[src/rtl/adma_axi_pkg.sv]
// Shared AXI response encodings, burst-response merge rule and accumulator states.
// Optional macro ADMA_SL_B_EXOKAY_EN makes EXOKAY a legal merged result.
package adma_axi_pkg;

  localparam logic [1:0] RESP_OKAY   = 2'b00;
  localparam logic [1:0] RESP_EXOKAY = 2'b01;
  localparam logic [1:0] RESP_SLVERR = 2'b10;
  localparam logic [1:0] RESP_DECERR = 2'b11;

  typedef enum logic {
    ACC_IDLE  = 1'b0,
    ACC_BURST = 1'b1
  } acc_state_e;

  // Errors dominate; EXOKAY survives only if both sides are EXOKAY.
  function automatic logic [1:0] resp_merge(input logic [1:0] a, input logic [1:0] b);
    logic [1:0] r;
    r = RESP_OKAY;
    if (a == RESP_DECERR || b == RESP_DECERR) begin
      r = RESP_DECERR;
    end else if (a == RESP_SLVERR || b == RESP_SLVERR) begin
      r = RESP_SLVERR;
`ifdef ADMA_SL_B_EXOKAY_EN
    end else if (a == RESP_EXOKAY && b == RESP_EXOKAY) begin
      r = RESP_EXOKAY;
`endif
    end else begin
      r = RESP_OKAY;
    end
    return r;
  endfunction

endpackage

[src/rtl/adma_sl_axi_b_if.sv]
// AW-ID push, W-beat status and B-channel signals of the slave write-response generator.
interface adma_sl_axi_b_if #(
  parameter int unsigned SLV_ID_W   = 5,
  parameter int unsigned ATX_RESP_W = 2
);
  logic [SLV_ID_W-1:0]   aw_id_i;
  logic                  aw_vld_i;
  logic                  aw_rdy_o;
  logic [ATX_RESP_W-1:0] wr_beat_resp_i;
  logic                  wr_beat_last_i;
  logic                  wr_beat_vld_i;
  logic                  wr_beat_rdy_o;
  logic [SLV_ID_W-1:0]   s_bid_o;
  logic [ATX_RESP_W-1:0] s_bresp_o;
  logic                  s_bvalid_o;
  logic                  s_bready_i;

  modport slave (
    input  aw_id_i, aw_vld_i, wr_beat_resp_i, wr_beat_last_i, wr_beat_vld_i, s_bready_i,
    output aw_rdy_o, wr_beat_rdy_o, s_bid_o, s_bresp_o, s_bvalid_o
  );

  modport master (
    output aw_id_i, aw_vld_i, wr_beat_resp_i, wr_beat_last_i, wr_beat_vld_i, s_bready_i,
    input  aw_rdy_o, wr_beat_rdy_o, s_bid_o, s_bresp_o, s_bvalid_o
  );
endinterface

[src/rtl/adma_sl_axi_b_idq.sv]
// In-order AW ID queue; a push is refused while full even if a pop happens the same cycle.
module adma_sl_axi_b_idq #(
  parameter int unsigned DataW = 5,
  parameter int unsigned Depth = 4,
  parameter int unsigned CntW  = $clog2(Depth) + 1
) (
  input  logic             clk,
  input  logic             rst,
  input  logic             push_i,
  input  logic [DataW-1:0] data_i,
  input  logic             pop_i,
  output logic [DataW-1:0] data_o,
  output logic [CntW-1:0]  cnt_o,
  output logic             full_o,
  output logic             empty_o
);
  localparam int unsigned PtrW = $clog2(Depth);

  logic [DataW-1:0] mem_q [Depth];
  logic [PtrW-1:0]  wr_ptr_q, rd_ptr_q;
  logic [CntW-1:0]  cnt_q;
  logic             push_ok, pop_ok;

  assign full_o  = (cnt_q == CntW'(Depth));
  assign empty_o = (cnt_q == '0);
  assign push_ok = push_i & ~full_o;
  assign pop_ok  = pop_i & ~empty_o;
  assign data_o  = mem_q[rd_ptr_q];
  assign cnt_o   = cnt_q;

  always_ff @(posedge clk) begin
    if (push_ok) begin
      mem_q[wr_ptr_q] <= data_i;
    end
  end

  always_ff @(posedge clk) begin
    if (rst) begin
      wr_ptr_q <= '0;
      rd_ptr_q <= '0;
      cnt_q    <= '0;
    end else begin
      if (push_ok) wr_ptr_q <= wr_ptr_q + PtrW'(1);
      if (pop_ok)  rd_ptr_q <= rd_ptr_q + PtrW'(1);
      unique case ({push_ok, pop_ok})
        2'b10:   cnt_q <= cnt_q + CntW'(1);
        2'b01:   cnt_q <= cnt_q - CntW'(1);
        default: cnt_q <= cnt_q;
      endcase
    end
  end

endmodule

[src/rtl/adma_sl_axi_b.sv]
// Slave-side AXI B-channel generator: pairs queued AW IDs with completed W bursts.
// Build option: ADMA_SL_B_EXOKAY_EN allows EXOKAY as a merged burst response.
module adma_sl_axi_b
  import adma_axi_pkg::*;
#(
  parameter int unsigned SLV_ID_W       = 5,
  parameter int unsigned ATX_RESP_W     = 2,
  parameter int unsigned ATX_NUM_OSTD   = 4,
  parameter int unsigned ATX_NUM_OSTD_W = $clog2(ATX_NUM_OSTD) + 1
) (
  input  logic                      clk,
  input  logic                      rst,
  adma_sl_axi_b_if.slave            bus,
  output logic [ATX_NUM_OSTD_W-1:0] ostd_cnt_o
);

  logic                  idq_full, idq_empty;
  logic [SLV_ID_W-1:0]   head_id;
  logic                  beat_hs, issue;
  logic [ATX_RESP_W-1:0] merged_nxt;

  acc_state_e            acc_q;
  logic [ATX_RESP_W-1:0] merged_q;
  logic                  bvalid_q;
  logic [SLV_ID_W-1:0]   bid_q;
  logic [ATX_RESP_W-1:0] bresp_q;

  adma_sl_axi_b_idq #(
    .DataW (SLV_ID_W),
    .Depth (ATX_NUM_OSTD),
    .CntW  (ATX_NUM_OSTD_W)
  ) u_idq (
    .clk     (clk),
    .rst     (rst),
    .push_i  (bus.aw_vld_i),
    .data_i  (bus.aw_id_i),
    .pop_i   (issue),
    .data_o  (head_id),
    .cnt_o   (ostd_cnt_o),
    .full_o  (idq_full),
    .empty_o (idq_empty)
  );

  // Beats wait for a queued ID and for room in the output register.
  assign bus.aw_rdy_o      = ~idq_full;
  assign bus.wr_beat_rdy_o = ~idq_empty & (~bvalid_q | bus.s_bready_i);

  assign beat_hs = bus.wr_beat_vld_i & bus.wr_beat_rdy_o;
  assign issue   = beat_hs & bus.wr_beat_last_i;

  // Self-merge of the first beat normalises EXOKAY when the option is off.
  always_comb begin
    merged_nxt = RESP_OKAY;
    if (acc_q == ACC_IDLE) merged_nxt = resp_merge(bus.wr_beat_resp_i, bus.wr_beat_resp_i);
    else                   merged_nxt = resp_merge(merged_q, bus.wr_beat_resp_i);
  end

  always_ff @(posedge clk) begin
    if (rst) begin
      acc_q    <= ACC_IDLE;
      merged_q <= RESP_OKAY;
      bvalid_q <= 1'b0;
      bid_q    <= '0;
      bresp_q  <= RESP_OKAY;
    end else begin
      if (beat_hs) begin
        if (bus.wr_beat_last_i) begin
          acc_q    <= ACC_IDLE;
          merged_q <= RESP_OKAY;
        end else begin
          acc_q    <= ACC_BURST;
          merged_q <= merged_nxt;
        end
      end
      if (issue) begin
        bvalid_q <= 1'b1;
        bid_q    <= head_id;
        bresp_q  <= merged_nxt;
      end else if (bvalid_q && bus.s_bready_i) begin
        bvalid_q <= 1'b0;
      end
    end
  end

  assign bus.s_bvalid_o = bvalid_q;
  assign bus.s_bid_o    = bid_q;
  assign bus.s_bresp_o  = bresp_q;

endmodule

[src/flat_wrapper.sv]
// flat-port wrapper written by rule: the top's interface ports become plain ports
module adma_sl_axi_b_flat import adma_axi_pkg::*;
#(
  parameter int unsigned SLV_ID_W       = 5,
  parameter int unsigned ATX_RESP_W     = 2,
  parameter int unsigned ATX_NUM_OSTD   = 4,
  parameter int unsigned ATX_NUM_OSTD_W = $clog2(ATX_NUM_OSTD) + 1
)
  (clk, rst, ostd_cnt_o, bus_aw_id_i, bus_aw_vld_i, bus_wr_beat_resp_i, bus_wr_beat_last_i, bus_wr_beat_vld_i, bus_s_bready_i, bus_aw_rdy_o, bus_wr_beat_rdy_o, bus_s_bid_o, bus_s_bresp_o, bus_s_bvalid_o);
  adma_sl_axi_b_if #(.SLV_ID_W(SLV_ID_W), .ATX_RESP_W(ATX_RESP_W)) bus_i ();
  input  logic clk;
  input  logic rst;
  output logic [ATX_NUM_OSTD_W-1:0] ostd_cnt_o;
  input wire logic [$bits(bus_i.aw_id_i)-1:0] bus_aw_id_i;
  input wire logic [$bits(bus_i.aw_vld_i)-1:0] bus_aw_vld_i;
  input wire logic [$bits(bus_i.wr_beat_resp_i)-1:0] bus_wr_beat_resp_i;
  input wire logic [$bits(bus_i.wr_beat_last_i)-1:0] bus_wr_beat_last_i;
  input wire logic [$bits(bus_i.wr_beat_vld_i)-1:0] bus_wr_beat_vld_i;
  input wire logic [$bits(bus_i.s_bready_i)-1:0] bus_s_bready_i;
  output wire logic [$bits(bus_i.aw_rdy_o)-1:0] bus_aw_rdy_o;
  output wire logic [$bits(bus_i.wr_beat_rdy_o)-1:0] bus_wr_beat_rdy_o;
  output wire logic [$bits(bus_i.s_bid_o)-1:0] bus_s_bid_o;
  output wire logic [$bits(bus_i.s_bresp_o)-1:0] bus_s_bresp_o;
  output wire logic [$bits(bus_i.s_bvalid_o)-1:0] bus_s_bvalid_o;
  assign bus_i.aw_id_i = bus_aw_id_i;
  assign bus_i.aw_vld_i = bus_aw_vld_i;
  assign bus_i.wr_beat_resp_i = bus_wr_beat_resp_i;
  assign bus_i.wr_beat_last_i = bus_wr_beat_last_i;
  assign bus_i.wr_beat_vld_i = bus_wr_beat_vld_i;
  assign bus_i.s_bready_i = bus_s_bready_i;
  assign bus_aw_rdy_o = bus_i.aw_rdy_o;
  assign bus_wr_beat_rdy_o = bus_i.wr_beat_rdy_o;
  assign bus_s_bid_o = bus_i.s_bid_o;
  assign bus_s_bresp_o = bus_i.s_bresp_o;
  assign bus_s_bvalid_o = bus_i.s_bvalid_o;
  adma_sl_axi_b #(.SLV_ID_W(SLV_ID_W), .ATX_RESP_W(ATX_RESP_W), .ATX_NUM_OSTD(ATX_NUM_OSTD), .ATX_NUM_OSTD_W(ATX_NUM_OSTD_W)) u_core (.clk(clk), .rst(rst), .bus(bus_i), .ostd_cnt_o(ostd_cnt_o));
endmodule
[config.mk]
export PLATFORM = asap7
export DESIGN_NAME = adma_sl_axi_b_flat
export DESIGN_NICKNAME = d
export VERILOG_FILES = /design/src/rtl/adma_axi_pkg.sv /design/src/rtl/adma_sl_axi_b_if.sv /design/src/rtl/adma_sl_axi_b_idq.sv /design/src/rtl/adma_sl_axi_b.sv /design/src/flat_wrapper.sv
export SDC_FILE = /design/constraint.sdc
export NUM_CORES = 1
export LEC_CHECK = 0
export BUFFER_PORTS_ARGS = -buffer_cell BUFx2_ASAP7_75t_R
export CORE_MARGIN = 1.5
export CORE_UTILIZATION = 55
export CORNER = BC
export CTS_BUF_LIST = BUFx4_ASAP7_75t_R BUFx8_ASAP7_75t_R BUFx16f_ASAP7_75t_R
export CTS_CLUSTER_DIAMETER = 25
export DETAILED_ROUTE_END_ITERATION = 6
export GPL_TIMING_DRIVEN = 0
export PLACE_DENSITY_LB_ADDON = 0.05
export SLEW_MARGIN = 0
export SYNTH_ARGS = -nofsm -noshare
export SYNTH_HDL_FRONTEND = slang
export SYNTH_SLANG_ARGS = --single-unit
[constraint.sdc]
# times in ps, capacitances in fF
create_clock -name clk -period 200 [get_ports clk]
set_input_delay 40 -clock clk [delete_from_list [all_inputs] [get_ports clk]]
set_output_delay 40 -clock clk [all_outputs]
set_load 5 [all_outputs]
# [Yosys cells after proc, flatten, opt, wreduce, memory -nomap -nowiden]
# Memory sizes are Yosys's and may differ from the RTL's. A register that Yosys moved wholly into a read port is not among the register bits.
# Index checks and enable logic that the tools add are counted.
[word_totals] register_bits=13 ramBits=20 input_bits=13 output_inout_bits=13 wordCells=46 mem_count=1
[memory_table] name="u_core.u_idq.mem_q" depth=4 width=5 rd=1 rd_ports_with_merged_regs=1 wr=1 line_no="adma_sl_axi_b_idq.sv:19" text="logic [DataW-1:0] mem_q [Depth];"
[classes] n_addsub=4 eq_ne=7 mux=12 bitwise_logic=9 n_reduce_logical=6
[op_table] cell="2-bit two-way mux" count=6
[op_table] cell="2-bit == test (second input constant)" count=5
[op_table] cell="3-bit case mux with 2 select lines" count=1
[op_table] cell="1-bit bitwise AND" count=5
[op_table] cell="1-bit two-way mux" count=5
[op_table] cell="2-bit by 1-bit adder with 2-bit output (second input constant)" count=2
[op_table] cell="2-bit nonzero test" count=2
[op_table] cell="3-bit by 1-bit adder with 3-bit output (second input constant)" count=1
[op_table] cell="3-bit == test (second input constant)" count=1
[op_table] cell="3-bit logical NOT" count=1
[op_table] cell="1-bit inverter" count=3
[op_table] cell="3-bit by 1-bit subtractor with 3-bit output (second input constant)" count=1
[op_table] cell="2-bit by 1-bit == test with 1-bit output (second input constant)" count=1
[op_table] cell="1-bit logical OR" count=2
[op_table] cell="1-bit logical AND" count=1
[op_table] cell="1-bit OR" count=1

# [Depth between registers and ports, before layout]
# Gate-level depths: netlist of run 1.
[depth] depth_word=8 ltp_mapped=6 depth_no_buf=4

# [Hierarchy]
# A second synthesis of run 1 with hierarchy kept.
[hier_totals] cells_unflattened=221 area_unflattened_um2=27.746
[by_module_without_submodules] module="adma_sl_axi_b_idq" n_inst=1 cells_per_inst=164 area_each_um2=20.631 seq_area_each_um2=8.456
[by_module_without_submodules] module="adma_sl_axi_b" n_inst=1 cells_per_inst=57 area_each_um2=7.115 seq_area_each_um2=3.208

# [Worst setup path after synthesis of run 1]
# No wires, ideal clock.
[synth_timing] path_kind="register to register" start="register u_core.u_idq.cnt_q[1] (netlist: u_core.u_idq.cnt_o[1])" end="memory u_core.u_idq.mem_q[2][1]" t_arrival_ps=151.9 t_required_ps=184.8 setup_slack_ps=32.9 stages_incl_launch_ff=6 path_buffers=1 synth_period_minus_slack_ps=167.1 cell_sequence="DFFHQNx1 > NAND2x1 > OA211x2 > BUFx3 > AND3x1 > AO21x1"
[synth_via] elab_chain_len=5
[synth_lines] element="from (decl)" line_no="adma_sl_axi_b_idq.sv:21" text="logic [CntW-1:0] cnt_q;"
[synth_lines] element="from (signal assigned)" line_no="adma_sl_axi_b_idq.sv:46" text="2'b10: cnt_q <= cnt_q + CntW'(1);"
[synth_lines] element="from (signal assigned)" line_no="adma_sl_axi_b_idq.sv:47" text="2'b01: cnt_q <= cnt_q - CntW'(1);"
[synth_lines] element="from (signal assigned)" line_no="adma_sl_axi_b_idq.sv:48" text="default: cnt_q <= cnt_q;"
[synth_lines] element="3-bit == test" line_no="adma_sl_axi_b_idq.sv:24" text="assign full_o = (cnt_q == CntW'(Depth));"
[synth_lines] element="1-bit inverter" line_no="adma_sl_axi_b_idq.sv:26" text="assign push_ok = push_i & ~full_o;"
[synth_lines] element="1-bit bitwise AND" line_no="adma_sl_axi_b_idq.sv:26"
[synth_lines] element="1-bit two-way mux" line_no="adma_sl_axi_b_idq.sv:32" text="if (push_ok) begin"
[synth_lines] element="1-bit two-way mux (implied by the code)" line_no="adma_sl_axi_b_idq.sv:33" text="mem_q[wr_ptr_q] <= data_i;"
[synth_lines] element="to (decl)" line_no="adma_sl_axi_b_idq.sv:19"
# Every way passes these cells.

# [Worst setup path in the final report of run 1]
[layout_timing] start="register u_core.u_idq.cnt_q[1] (netlist: u_core.u_idq.cnt_o[1])" end="output port bus_wr_beat_rdy_o"
[layout_via] elab_chain_len=3
[layout_lines] element="3-bit logical NOT" line_no="adma_sl_axi_b_idq.sv:25" text="assign empty_o = (cnt_q == '0);"
[layout_lines] element="1-bit inverter" line_no="adma_sl_axi_b.sv:46" text="assign bus.wr_beat_rdy_o = ~idq_empty & (~bvalid_q | bus.s_bready_i);"
[layout_lines] element="1-bit bitwise AND" line_no="adma_sl_axi_b.sv:46"
[layout_lines] element="to (decl)" line_no="flat_wrapper.sv:21" text="output wire logic [$bits(bus_i.wr_beat_rdy_o)-1:0] bus_wr_beat_rdy_o;"
# Every way passes these cells.

==> key figures, run 1 <==
Status
  • Status: completed

Layout
  • Layout area overhead: 17.84%
  • Post-Layout Inst Area: 31.10 sq um
  • Layout cell share with drive strength beyond 1: 39.18%
  • Number of fill cells: 275
  • Antenna Cells: 0
  • Number of nets in the layout: 257

Drt
  • Remaining DRCs: 0
  • Drt wl/cell: 1.675 microns
  • Vias per cell: 6.508
  • Initial DRT Pass Iterations: 2
  • Post-DRT Antenna Nets: 0
  • Via Count: 1920
  • Drt initial violations: 16
  • WL final: 494 microns

Timing
  • Relative slew slack: 87.02%
  • Final Critical Period: 195.6 ps
  • Setup TNS: 0 ps
  • RSZ-0062 raised after global routing: false
  • Final Hold Vio Count: 0
  • Slew @ Worst Pin: 41.53 ps
  • WHS: 8.490 ps
  • Final worst-path cycle share: 97.79%
  • Fmax achieved: 5113 MHz
  • Fin. max-slew vios: 0
  • Clock skew: 1.955 ps
  • Final worst slack: 4.411 ps
  • Final setup violation count: 0

Power
  • Pwr dens: 27330 nW/um^2
  • Peak supply drop: 5.294 mV
  • LEAKAGE: 19.59 nW

Die
  • Die Area: 98.53 sq um
  • Cell Rows: 25
  • Die Y: 9.926 microns
  • Core ar.: 46.66 sq um
  • Starting density of the core: 56.56%
  • Die width: 9.926 microns
  • IO Pins: 26

Hold path
  • Hold Path Class: in2reg
  • Hold Startpoint: rst
  • Hold EP: u_core.u_idq.cnt_o[1]
  • Hold path depth: 2

Clock tree
  • H-tree Lvls: 2
  • CTS Hold Bufs: 0
  • Worst-Skew Late Latency: 41 ps
  • Clk buf depth: 2
  • CTS tree: done
  • Num CTS Buffers: 5
  • Sink Count: 38
  • CTS root buf: BUFx4
  • Worst-path clk slew: 16 ps

Synth
  • Synth async-reset ratio: 0%
  • Main synth FF type: DFFHQNx1
  • Part of the Yosys area used for sequential elements: 41.99%
  • Synth area leader: DFFHQNx1
  • Syn nets: 221
  • Most frequent cell after synthesis: DFFHQNx1
  • Register bit total from synthesis: 38
  • Mapped Cells: 208
  • Most frequent cells after synthesis: 38 x DFFHQNx1, 33 x INVx1, 24 x OA211x2
  • Synth Warn #: 1
  • Synth area leaders: DFFHQNx1 42%, OA211x2 11%, AO21x1 7.3%, INVx1 5.5%, AOI21x1 5.3%
  • Syn avg cell area: 0.1269 sq um
  • Area share of the largest cell type after synthesis: 41.99%
  • Cell Area, Synth: 26.39 sq um
  • Synth cell types: 23

Worst setup path
  • Crit-path max FO: 4
  • WS Path Type: reg2out
  • Reg2Reg Setup Slack: 20 ps
  • Reg-to-Reg End: u_core.bus.s_bid_o[1]
  • Critical Path RT: 160 ps
  • Worst R2R Start: u_core.u_idq.cnt_o[1]
  • Worst setup path start: u_core.u_idq.cnt_o[1]
  • CP startpoint kind: register
  • Setup crit end kind: primary output
  • Arr. time, crit path: 156 ps
  • FF-to-FF path depth: 7

Placement
  • Post-DP Area: 29.67 sq um
  • Port buffer count: 25
  • Post-DP HPWL: 383.8 microns
  • Pre-CTS WS: 18.28 ps
  • Final GP Congestion: 0.5323

Global routing
  • First-pass GRT wire length: 820 microns
  • Vias in the first global route: 1867
  • Largest net degree at the start of global routing: 12
  • Gr usage total: 6.415%
  • GRT overflow: 0

Job
  • Max Cap Viol: 0
timing repair:
action                     4_1_cts  5_1_grt
setup endpoints to repair        1        2
setup buffers                    3        2
pin swaps                        0        1
cloned                           0        0
gates resized for setup          9        0
routing by layer:
| metal | wire length, microns | global-route usage, % | up-vias |
|---|---|---|---|
| M7 | 0 | 0 | - |
| M6 | 0 | 0 | 0 |
| M5 | 20 | 2.170 | 0 |
| M4 | 31 | 2.219 | 23 |
| M3 | 252 | 13.23 | 95 |
| M2 | 190 | 13.45 | 1027 |
| M1 | - | - | 775 |
flip-flops by register name, summed over array words and instances, names as in the netlist:
name	flops
u_core.u_idq.mem_q	20
u_core.bus.s_bid_o	5
u_core.u_idq.cnt_o	3
u_core.bus.s_bresp_o	2
u_core.merged_q	2
u_core.u_idq.rd_ptr_q	2
u_core.u_idq.wr_ptr_q	2
u_core.acc_q	1
u_core.bus.s_bvalid_o	1
worst max-delay path, stage by stage (launching register included):
cell	delay, ps
DFFHQNx2	49
BUFx6f	17
NAND3x2	14
OA21x2	17
BUFx3	16
layout make-up:
class                   count  area, sq um  area share [%]
plain buffers              11       0.9769           3.141
clock buffers               7       0.7873           2.532
clock inverters             1      0.05832          0.1875
inverters                  33        1.443           4.641
multi-input cells         125        12.87           41.40
flip-flops and latches     38        11.10           35.68
well taps                  50        1.458           4.688
repair buffers             30        2.406           7.736
layout by cell type, fill, tap and decap left out, types with 4 or more instances in the layout:
master    instances
AND2x2            5
AND3x1           15
AO21x1           22
AOI21x1          12
BUFx2            26
BUFx3            12
BUFx4             6
DFFHQNx1         37
INVx1            33
NAND2x1          12
NOR2x1            4
OA211x2          24
OA21x2            7
OR3x1             7
how the worst max path moves through the flow:
stage	end	slack, ps
after CTS	bus_wr_beat_rdy_o	2
after detailed placement	u_core.u_idq.cnt_o[0]	18
after floorplan	u_core.u_idq.mem_q[2][1]	33
final	bus_wr_beat_rdy_o	4
after global routing	bus_wr_beat_rdy_o	0.2
after global placement	u_core.u_idq.cnt_o[0]	19
metrics by stage:
step	instances	power [mW]	utilization, %
2_1_floorplan	208	0.6190	-
3_3_place_gp	283	0.6539	63.59
3_5_place_dp	283	0.6594	63.59
4_1_cts	294	0.8490	66.47
5_1_grt	295	0.8744	66.66
6_report	295	0.8500	66.66
where the power goes:
group          leakage (nW)  internal (mW)  switching, mW  total (mW)
Combinational          12.8          0.123          0.122       0.245
Sequential             6.14          0.381         0.0353       0.417
Clock                 0.641         0.0956         0.0925       0.188
cells by family (layout without fill, tap and decap cells):
| group | after synthesis | in the layout | share of synthesized area [%] |
|---|---|---|---|
| xor gates and xnor gates | 2 | 2 | 1.215 |
| DFF | 38 | 38 | 41.99 |
| AOI/OAI and AO/OA | 72 | 72 | 29.17 |
| buffers and inverters | 45 | 82 | 9.448 |
| and+or+nand+nor | 51 | 51 | 18.18 |
No activity file was read; power rests on OpenSTA's default activity.
==> inputs of run 2 (changes only) <==
--- a/config.mk
+++ b/config.mk
@@ -5,13 +5,13 @@
 export SDC_FILE = /design/constraint.sdc
 export NUM_CORES = 1
 export LEC_CHECK = 0
-export BUFFER_PORTS_ARGS = -buffer_cell BUFx2_ASAP7_75t_R
 export CORE_MARGIN = 1.5
 export CORE_UTILIZATION = 55
 export CORNER = BC
 export CTS_BUF_LIST = BUFx4_ASAP7_75t_R BUFx8_ASAP7_75t_R BUFx16f_ASAP7_75t_R
 export CTS_CLUSTER_DIAMETER = 25
 export DETAILED_ROUTE_END_ITERATION = 6
+export DONT_BUFFER_PORTS = 1
 export GPL_TIMING_DRIVEN = 0
 export PLACE_DENSITY_LB_ADDON = 0.05
 export SLEW_MARGIN = 0
==> constraint.sdc (replaced) <==
# times in ps, capacitances in fF
create_clock -name clk -period 160 [get_ports clk]
set_input_delay 32 -clock clk [delete_from_list [all_inputs] [get_ports clk]]
set_output_delay 32 -clock clk [all_outputs]
set_load 5 [all_outputs]
==> key figures, run 2 (same netlist as run 1, synthesis figures left out) <==
Status
  • Status: finished, violations left
  • Failing checks: negative setup slack

Layout
  • Max reg flops: 20 (unchanged)
  • Layout area overhead: 19.61%
  • Commonest non-fill, non-tap cell in the layout: DFFHQNx1
  • Antenna Cells: 0 (unchanged)
  • Number of nets in the layout: 254 (-1.2%)
  • Register with the most flip-flops: u_core.u_idq.mem_q
  • Commonest non-fill, non-tap cells in the layout: 36 x DFFHQNx1, 33 x INVx1, 24 x OA211x2, 22 x AO21x1, 18 x BUFx2
  • Final Non-Filler Cells: 292 (-1.0%)
  • Layout cell share with drive strength beyond 1: 38.84% (-0.34 points)

Drt
  • WL final: 514 microns (+4.0%)
  • Post-DRT Antenna Nets: 0 (unchanged)
  • Initial DRT Pass Iterations: 3 (+1)
  • Via Count: 1959 (+2.0%)
  • Drt wl/cell: 1.760 microns (+5.1%)
  • Vias per cell: 6.709 (+3.1%)
  • WL M4: 49 microns (+58%)
  • M3 routed wirelength: 248 microns (-1.6%)
  • Remaining DRCs: 0 (unchanged)
  • M2 wire length: 191 microns (+0.53%)
  • Drt initial violations: 51 (+35)

Clock tree
  • Sink Count: 38 (unchanged)
  • CTS tree: done
  • H-tree Lvls: 2 (unchanged)
  • CTS root buf: BUFx4
  • Num CTS Buffers: 5 (unchanged)
  • Worst-path clk slew: 17 ps (about the same)
  • Worst-Skew Late Latency: 41 ps (about the same)
  • Clk buf depth: 2 (unchanged)

Hold path
  • Hold EP: u_core.merged_q[1]
  • Hold Startpoint: bus_wr_beat_last_i
  • Hold path depth: 2 (unchanged)
  • Hold Path Class: in2reg

Worst setup path
  • FF-to-FF path depth: 6 (-1)
  • Reg2Reg Setup Slack: -8 ps (-28 ps)
  • WS Path Type: reg2out
  • Arr. time, crit path: 148 ps (-7 ps)
  • CP startpoint kind: register
  • Setup crit end kind: primary output
  • Reg-to-Reg End: u_core.bus.s_bid_o[2]
  • Critical Path RT: 128 ps (-32 ps)
  • Crit-path max FO: 5 (+1)
  • Worst R2R Start: u_core.u_idq.cnt_o[1]

Die
  • Core ar.: 46.66 sq um (unchanged)
  • Starting density of the core: 56.56% (unchanged)
  • Die Y: 9.926 microns (unchanged)
  • Die Area: 98.53 sq um (unchanged)
  • Cell Rows: 25 (unchanged)
  • Die width: 9.926 microns (unchanged)
  • IO Pins: 26 (unchanged)

Timing
  • Fin. max-slew vios: 0 (unchanged)
  • Fmax achieved: 5543 MHz
  • Final setup violation count: 13 (+13)
  • RSZ-0062 raised after global routing: true
  • Setup TNS: -86.24 ps (-86.24 ps)
  • Slew @ Worst Pin: 43.32 ps (+1.783 ps)
  • Final worst-path cycle share: 112.8%
  • Final Hold Vio Count: 0 (unchanged)
  • Relative slew slack: 86.46% (-0.56 points)
  • Clock skew: 2.321 ps (+0.3663 ps)
  • Final worst slack: -20.42 ps (-24.83 ps)
  • Final Critical Period: 180.4 ps

Placement
  • Port buffer count: 0 (-100%)
  • Final GP Congestion: 0.5230 (-1.7%)
  • Post-DP HPWL: 373.1 microns (-2.8%)
  • Inst Count DP: 258 (-8.8%)

Power
  • Logic gate share of total power: 27.6% (-1.2 points)
  • Pwr dens: 34940 nW/um^2 (+28%)
  • Cell internal pwr: 790.4 uW (+32%)
  • Psw: 312.4 uW (+25%)
  • Seq pwr share: 47.4% (-1.6 points)
  • Clock Power Share: 25.1% (+3.0 points)
  • Switching share of total power: 28.33% (-1.1 points)
  • Peak supply drop: 6.775 mV (+28%)
  • LEAKAGE: 20.61 nW (+5.2%)

Global routing
  • Largest net degree at the start of global routing: 12 (unchanged)
  • First-pass GRT wire length: 795 microns (-3.0%)
  • Gr usage total: 6.263% (-0.15 points)
  • Vias in the first global route: 1803 (-3.4%)
  • GRT overflow: 0 (unchanged)

Job
  • Max Cap Viol: 0 (unchanged)
[run 2: area by class of cell]
| class | count | area [sq um] |
|---|---|---|
| timing repair buffer | 26 | 2.289 |
| inverter | 33 | 1.443 |
| clock buffer | 8 | 1.035 |
| multi-input combinational | 125 | 12.93 |
| fill | 264 | 15.09 |
| tap | 50 | 1.458 |
| buffer | 12 | 1.298 |
| sequential | 38 | 11.11 |
[run 2: power groups by stage]
| stage | Sequential (mW) | Combinational, mW | Clock (mW) |
|---|---|---|---|
| after global placement | 0.535 | 0.263 | 0 |
| after detailed placement | 0.536 | 0.267 | 0 |
| after floorplan | 0.531 | 0.246 | 0 |
| final | 0.522 | 0.304 | 0.276 |
| after CTS | 0.523 | 0.294 | 0.277 |
| after global routing | 0.526 | 0.317 | 0.286 |
[run 2: critical path: stages, from the launching register on]
cell and delay, ps:
DFFHQNx2 56, NAND2x2 16, OR2x2 17, BUFx6f 15
[run 2: metrics by stage]
step                power [mW]  utilization, %  hold slack [ps]  setup slack, ps  instance area (sq um)
detailed placement      0.8024           60.03            29.03           -9.300                  28.01
floorplan               0.7772               -            28.62           0.1146                  26.55
finish                   1.103           67.66            3.110           -20.42                  31.57
CTS                      1.093           66.03          0.08285           -19.15                  30.81
global route             1.129           67.66            1.897           -25.26                  31.57
global placement        0.7972           60.03            29.08           -7.032                  28.01
[run 2: timing repair]
action,in CTS,in global routing
hold buffers,11,3
hold endpoints to repair,18,4
setup buffers,6,4
pin swaps,5,8
gates resized for setup,10,3
cloned,1,2
setup endpoints to repair,18,26
[run 2: layer usage]
metal | global-route usage [%] | up-vias | share of wire, %
M1 | - | 769 | -
M2 | 12.81 | 1044 | 37
M3 | 12.70 | 122 | 48
M4 | 2.753 | 24 | 9.5
M5 | 2.170 | 0 | 4.9
M6 | 0 | 0 | 0
M7 | 0 | - | 0
[run 2: worst max-delay path by stage]
stage | cells after the start | start | slack (ps) | endpoint
floorplan | 4 | u_core.bus.s_bvalid_o | 0.1 | u_core.u_idq.cnt_o[2]
global placement | 5 | u_core.bus.s_bvalid_o | -7 | u_core.u_idq.cnt_o[0]
detailed placement | 5 | u_core.bus.s_bvalid_o | -9 | u_core.u_idq.cnt_o[0]
CTS | 3 | u_core.u_idq.cnt_o[1] | -19 | bus_aw_rdy_o
global route | 3 | u_core.u_idq.cnt_o[1] | -25 | bus_aw_rdy_o
finish | 3 | u_core.u_idq.cnt_o[1] | -20 | bus_aw_rdy_o
==> inputs of run 3 (changes only) <==
--- a/config.mk
+++ b/config.mk
@@ -5,7 +5,6 @@
 export SDC_FILE = /design/constraint.sdc
 export NUM_CORES = 1
 export LEC_CHECK = 0
-export CORE_MARGIN = 1.5
 export CORE_UTILIZATION = 55
 export CORNER = BC
 export CTS_BUF_LIST = BUFx4_ASAP7_75t_R BUFx8_ASAP7_75t_R BUFx16f_ASAP7_75t_R
==> constraint.sdc (replaced) <==
# times in ps, capacitances in fF
create_clock -name clk -period 150 [get_ports clk]
set_input_delay 30 -clock clk [delete_from_list [all_inputs] [get_ports clk]]
set_output_delay 30 -clock clk [all_outputs]
set_load 5 [all_outputs]
==> key figures, run 3 (same netlist as run 1, synthesis figures left out) <==
Hold path
  • Hold Startpoint: bus_wr_beat_last_i
  • Hold Path Class: in2reg

Layout
  • Register with the most flip-flops: u_core.u_idq.mem_q
  • Commonest non-fill, non-tap cell in the layout: DFFHQNx1
  • Commonest non-fill, non-tap cells in the layout: 36 x DFFHQNx1, 30 x INVx1, 24 x OA211x2, 22 x AO21x1, 15 x AND3x1
  • Number of nets in the layout: 256 (+0.79%)
  • Number of fill cells: 249 (-5.7%)
  • Utilization after layout: 69.35% (+1.7 points)
  • Layout cell share with drive strength beyond 1: 40.98% (+2.1 points)
  • Post-Layout Inst Area: 32.11 sq um (+1.7%)
  • Final Non-Filler Cells: 294 (+0.68%)
  • Antenna Cells: 0 (unchanged)
  • Layout area overhead: 21.66%
  • Max reg flops: 20 (unchanged)

Drt
  • WL M4: 52 microns (+6.1%)
  • Post-DRT Antenna Nets: 0 (unchanged)
  • WL final: 516 microns (+0.39%)
  • Remaining DRCs: 0 (unchanged)
  • Initial DRT Pass Iterations: 2 (-1)
  • Drt wl/cell: 1.755 microns (-0.29%)
  • M2 wire length: 183 microns (-4.2%)
  • Vias per cell: 6.762 (+0.79%)
  • Drt initial violations: 31 (-39%)
  • Via Count: 1988 (+1.5%)
  • M3 routed wirelength: 259 microns (+4.4%)
  • Top routing layer used: M5

Clock tree
  • H-tree Lvls: 2 (unchanged)
  • Num CTS Buffers: 5 (unchanged)
  • Worst-Skew Late Latency: 41 ps (about the same)
  • CTS tree: done
  • CTS root buf: BUFx4
  • Clk buf depth: 2 (unchanged)
  • Sink Count: 38 (unchanged)
  • Worst-path clk slew: 17 ps (about the same)

Timing
  • WHS: 4.123 ps (+1.013 ps)
  • Final setup violation count: 29 (+16)
  • Fmax achieved: 5666 MHz
  • Clock skew: 1.938 ps (-0.3834 ps)
  • Final worst slack: -26.50 ps (-6.084 ps)
  • Fin. max-slew vios: 0 (unchanged)
  • Final worst-path cycle share: 117.7%
  • Relative slew slack: 86.33% (-0.14 points)
  • RSZ-0062 raised after global routing: true
  • Final Critical Period: 176.5 ps
  • Final Hold Vio Count: 0 (unchanged)
  • Slew @ Worst Pin: 43.76 ps (+0.4440 ps)

Power
  • Pwr dens: 35750 nW/um^2 (+2.3%)
  • Peak supply drop: 7.089 mV (+4.6%)
  • Switching share of total power: 29.55% (+1.2 points)
  • Clock Power Share: 22.1% (-3.0 points)
  • Seq pwr share: 48.6% (+1.2 points)
  • LEAKAGE: 21.89 nW (+6.2%)
  • Logic gate share of total power: 29.3% (+1.7 points)
  • Cell internal pwr: 808.6 uW (+2.3%)
  • Psw: 339.1 uW (+8.6%)

Worst setup path
  • Critical Path RT: 120 ps (-8 ps)
  • CP startpoint kind: register
  • Crit-path max FO: 5 (unchanged)
  • WS Path Type: reg2out
  • Arr. time, crit path: 147 ps (-2 ps)
  • Setup crit end kind: primary output
  • Worst R2R Start: u_core.u_idq.cnt_o[1]
  • Worst setup path start: u_core.u_idq.cnt_o[1]

Die
  • Die Area: 79.67 sq um (-19%)
  • Cell Rows: 25 (unchanged)
  • IO Pins: 26 (unchanged)
  • Die Y: 8.926 microns (-10%)
  • Core ar.: 46.29 sq um (-0.78%)
  • Die width: 8.926 microns (-10%)
  • Starting density of the core: 57.01% (+0.45 points)

Global routing
  • Vias in the first global route: 1919 (+6.4%)
  • GRT overflow: 0 (unchanged)
  • Gr usage total: 8.428% (+2.2 points)
  • First-pass GRT wire length: 831 microns (+4.5%)
  • Largest net degree at the start of global routing: 12 (unchanged)

Placement
  • Final GP Congestion: 0.5296 (+1.3%)
  • Post-DP HPWL: 365.7 microns (-2.0%)
  • Post-DP Area: 28.24 sq um (+0.83%)
  • Port buffer count: 0 (unchanged)
  • Inst Count DP: 258 (unchanged)

Job
  • Max Cap Viol: 0 (unchanged)

Status
  • Failing checks: negative setup slack
  • Status: finished, violations left
## run 3: cell types whose count changed in the layout (fill, tap and decap cells not counted), moves of 2 or more
cell	delta
BUFx2	-4
BUFx6f	+5
BUFx8	-2
INVx1	-3
INVx2	+3
## run 3: stage by stage
| step | power (mW) | setup TNS [ps] | setup WS (ps) |
|---|---|---|---|
| final | 1.148 | -181.7 | -26.50 |
| after floorplan | 0.8324 | -80.64 | -8.806 |
| after CTS | 1.129 | -113.7 | -26.46 |
| after detailed placement | 0.8597 | -259.0 | -17.23 |
| after global placement | 0.8531 | -214.0 | -16.06 |
| after global routing | 1.178 | -302.9 | -31.17 |
## run 3: metal layers
metal  up-vias  global-route usage [%]
M1         773                       -
M2        1061                   17.42
M3         122                   17.94
M4          32                   2.781
M5           0                   2.582
M6           0                       0
M7           -                       0
## run 3: worst max-delay path: stages, from the launching register on
cell	delay, ps
DFFHQNx2	56
NAND2x2	16
OR2x2	17
BUFx6f	15
## run 3: cell type report
class | count | area (sq um) | area share [%]
clock buffer | 7 | 0.7873 | 2.452
tap | 50 | 1.458 | 4.541
sequential | 38 | 11.11 | 34.60
multi-input combinational | 125 | 13.05 | 40.64
inverter | 33 | 1.531 | 4.768
timing repair buffer | 28 | 2.566 | 7.993
clock inverter | 1 | 0.05832 | 0.1817
buffer | 12 | 1.545 | 4.814
## run 3: final timing paths
kind	end	slack, ps	depth (start not counted)
setup reg to reg	u_core.u_idq.mem_q[3][4]	-14	5
setup / recovery	bus_aw_rdy_o	-27	3
hold reg to reg	u_core.u_idq.mem_q[2][2]	45	2
hold / removal	u_core.merged_q[1]	4	3
## run 3: timing repair
action	in CTS	in global routing
gates resized for setup	11	14
pin swaps	17	5
cloned	3	0
hold buffers	11	1
hold endpoints to repair	23	1
setup buffers	9	4
setup endpoints to repair	24	38
## run 3: power groups by stage
stage	Sequential, mW	Clock [mW]	Combinational [mW]
2_1_floorplan	0.567	0	0.265
3_3_place_gp	0.571	0	0.282
3_5_place_dp	0.572	0	0.287
4_1_cts	0.558	0.255	0.316
5_1_grt	0.561	0.266	0.351
6_report	0.558	0.254	0.336
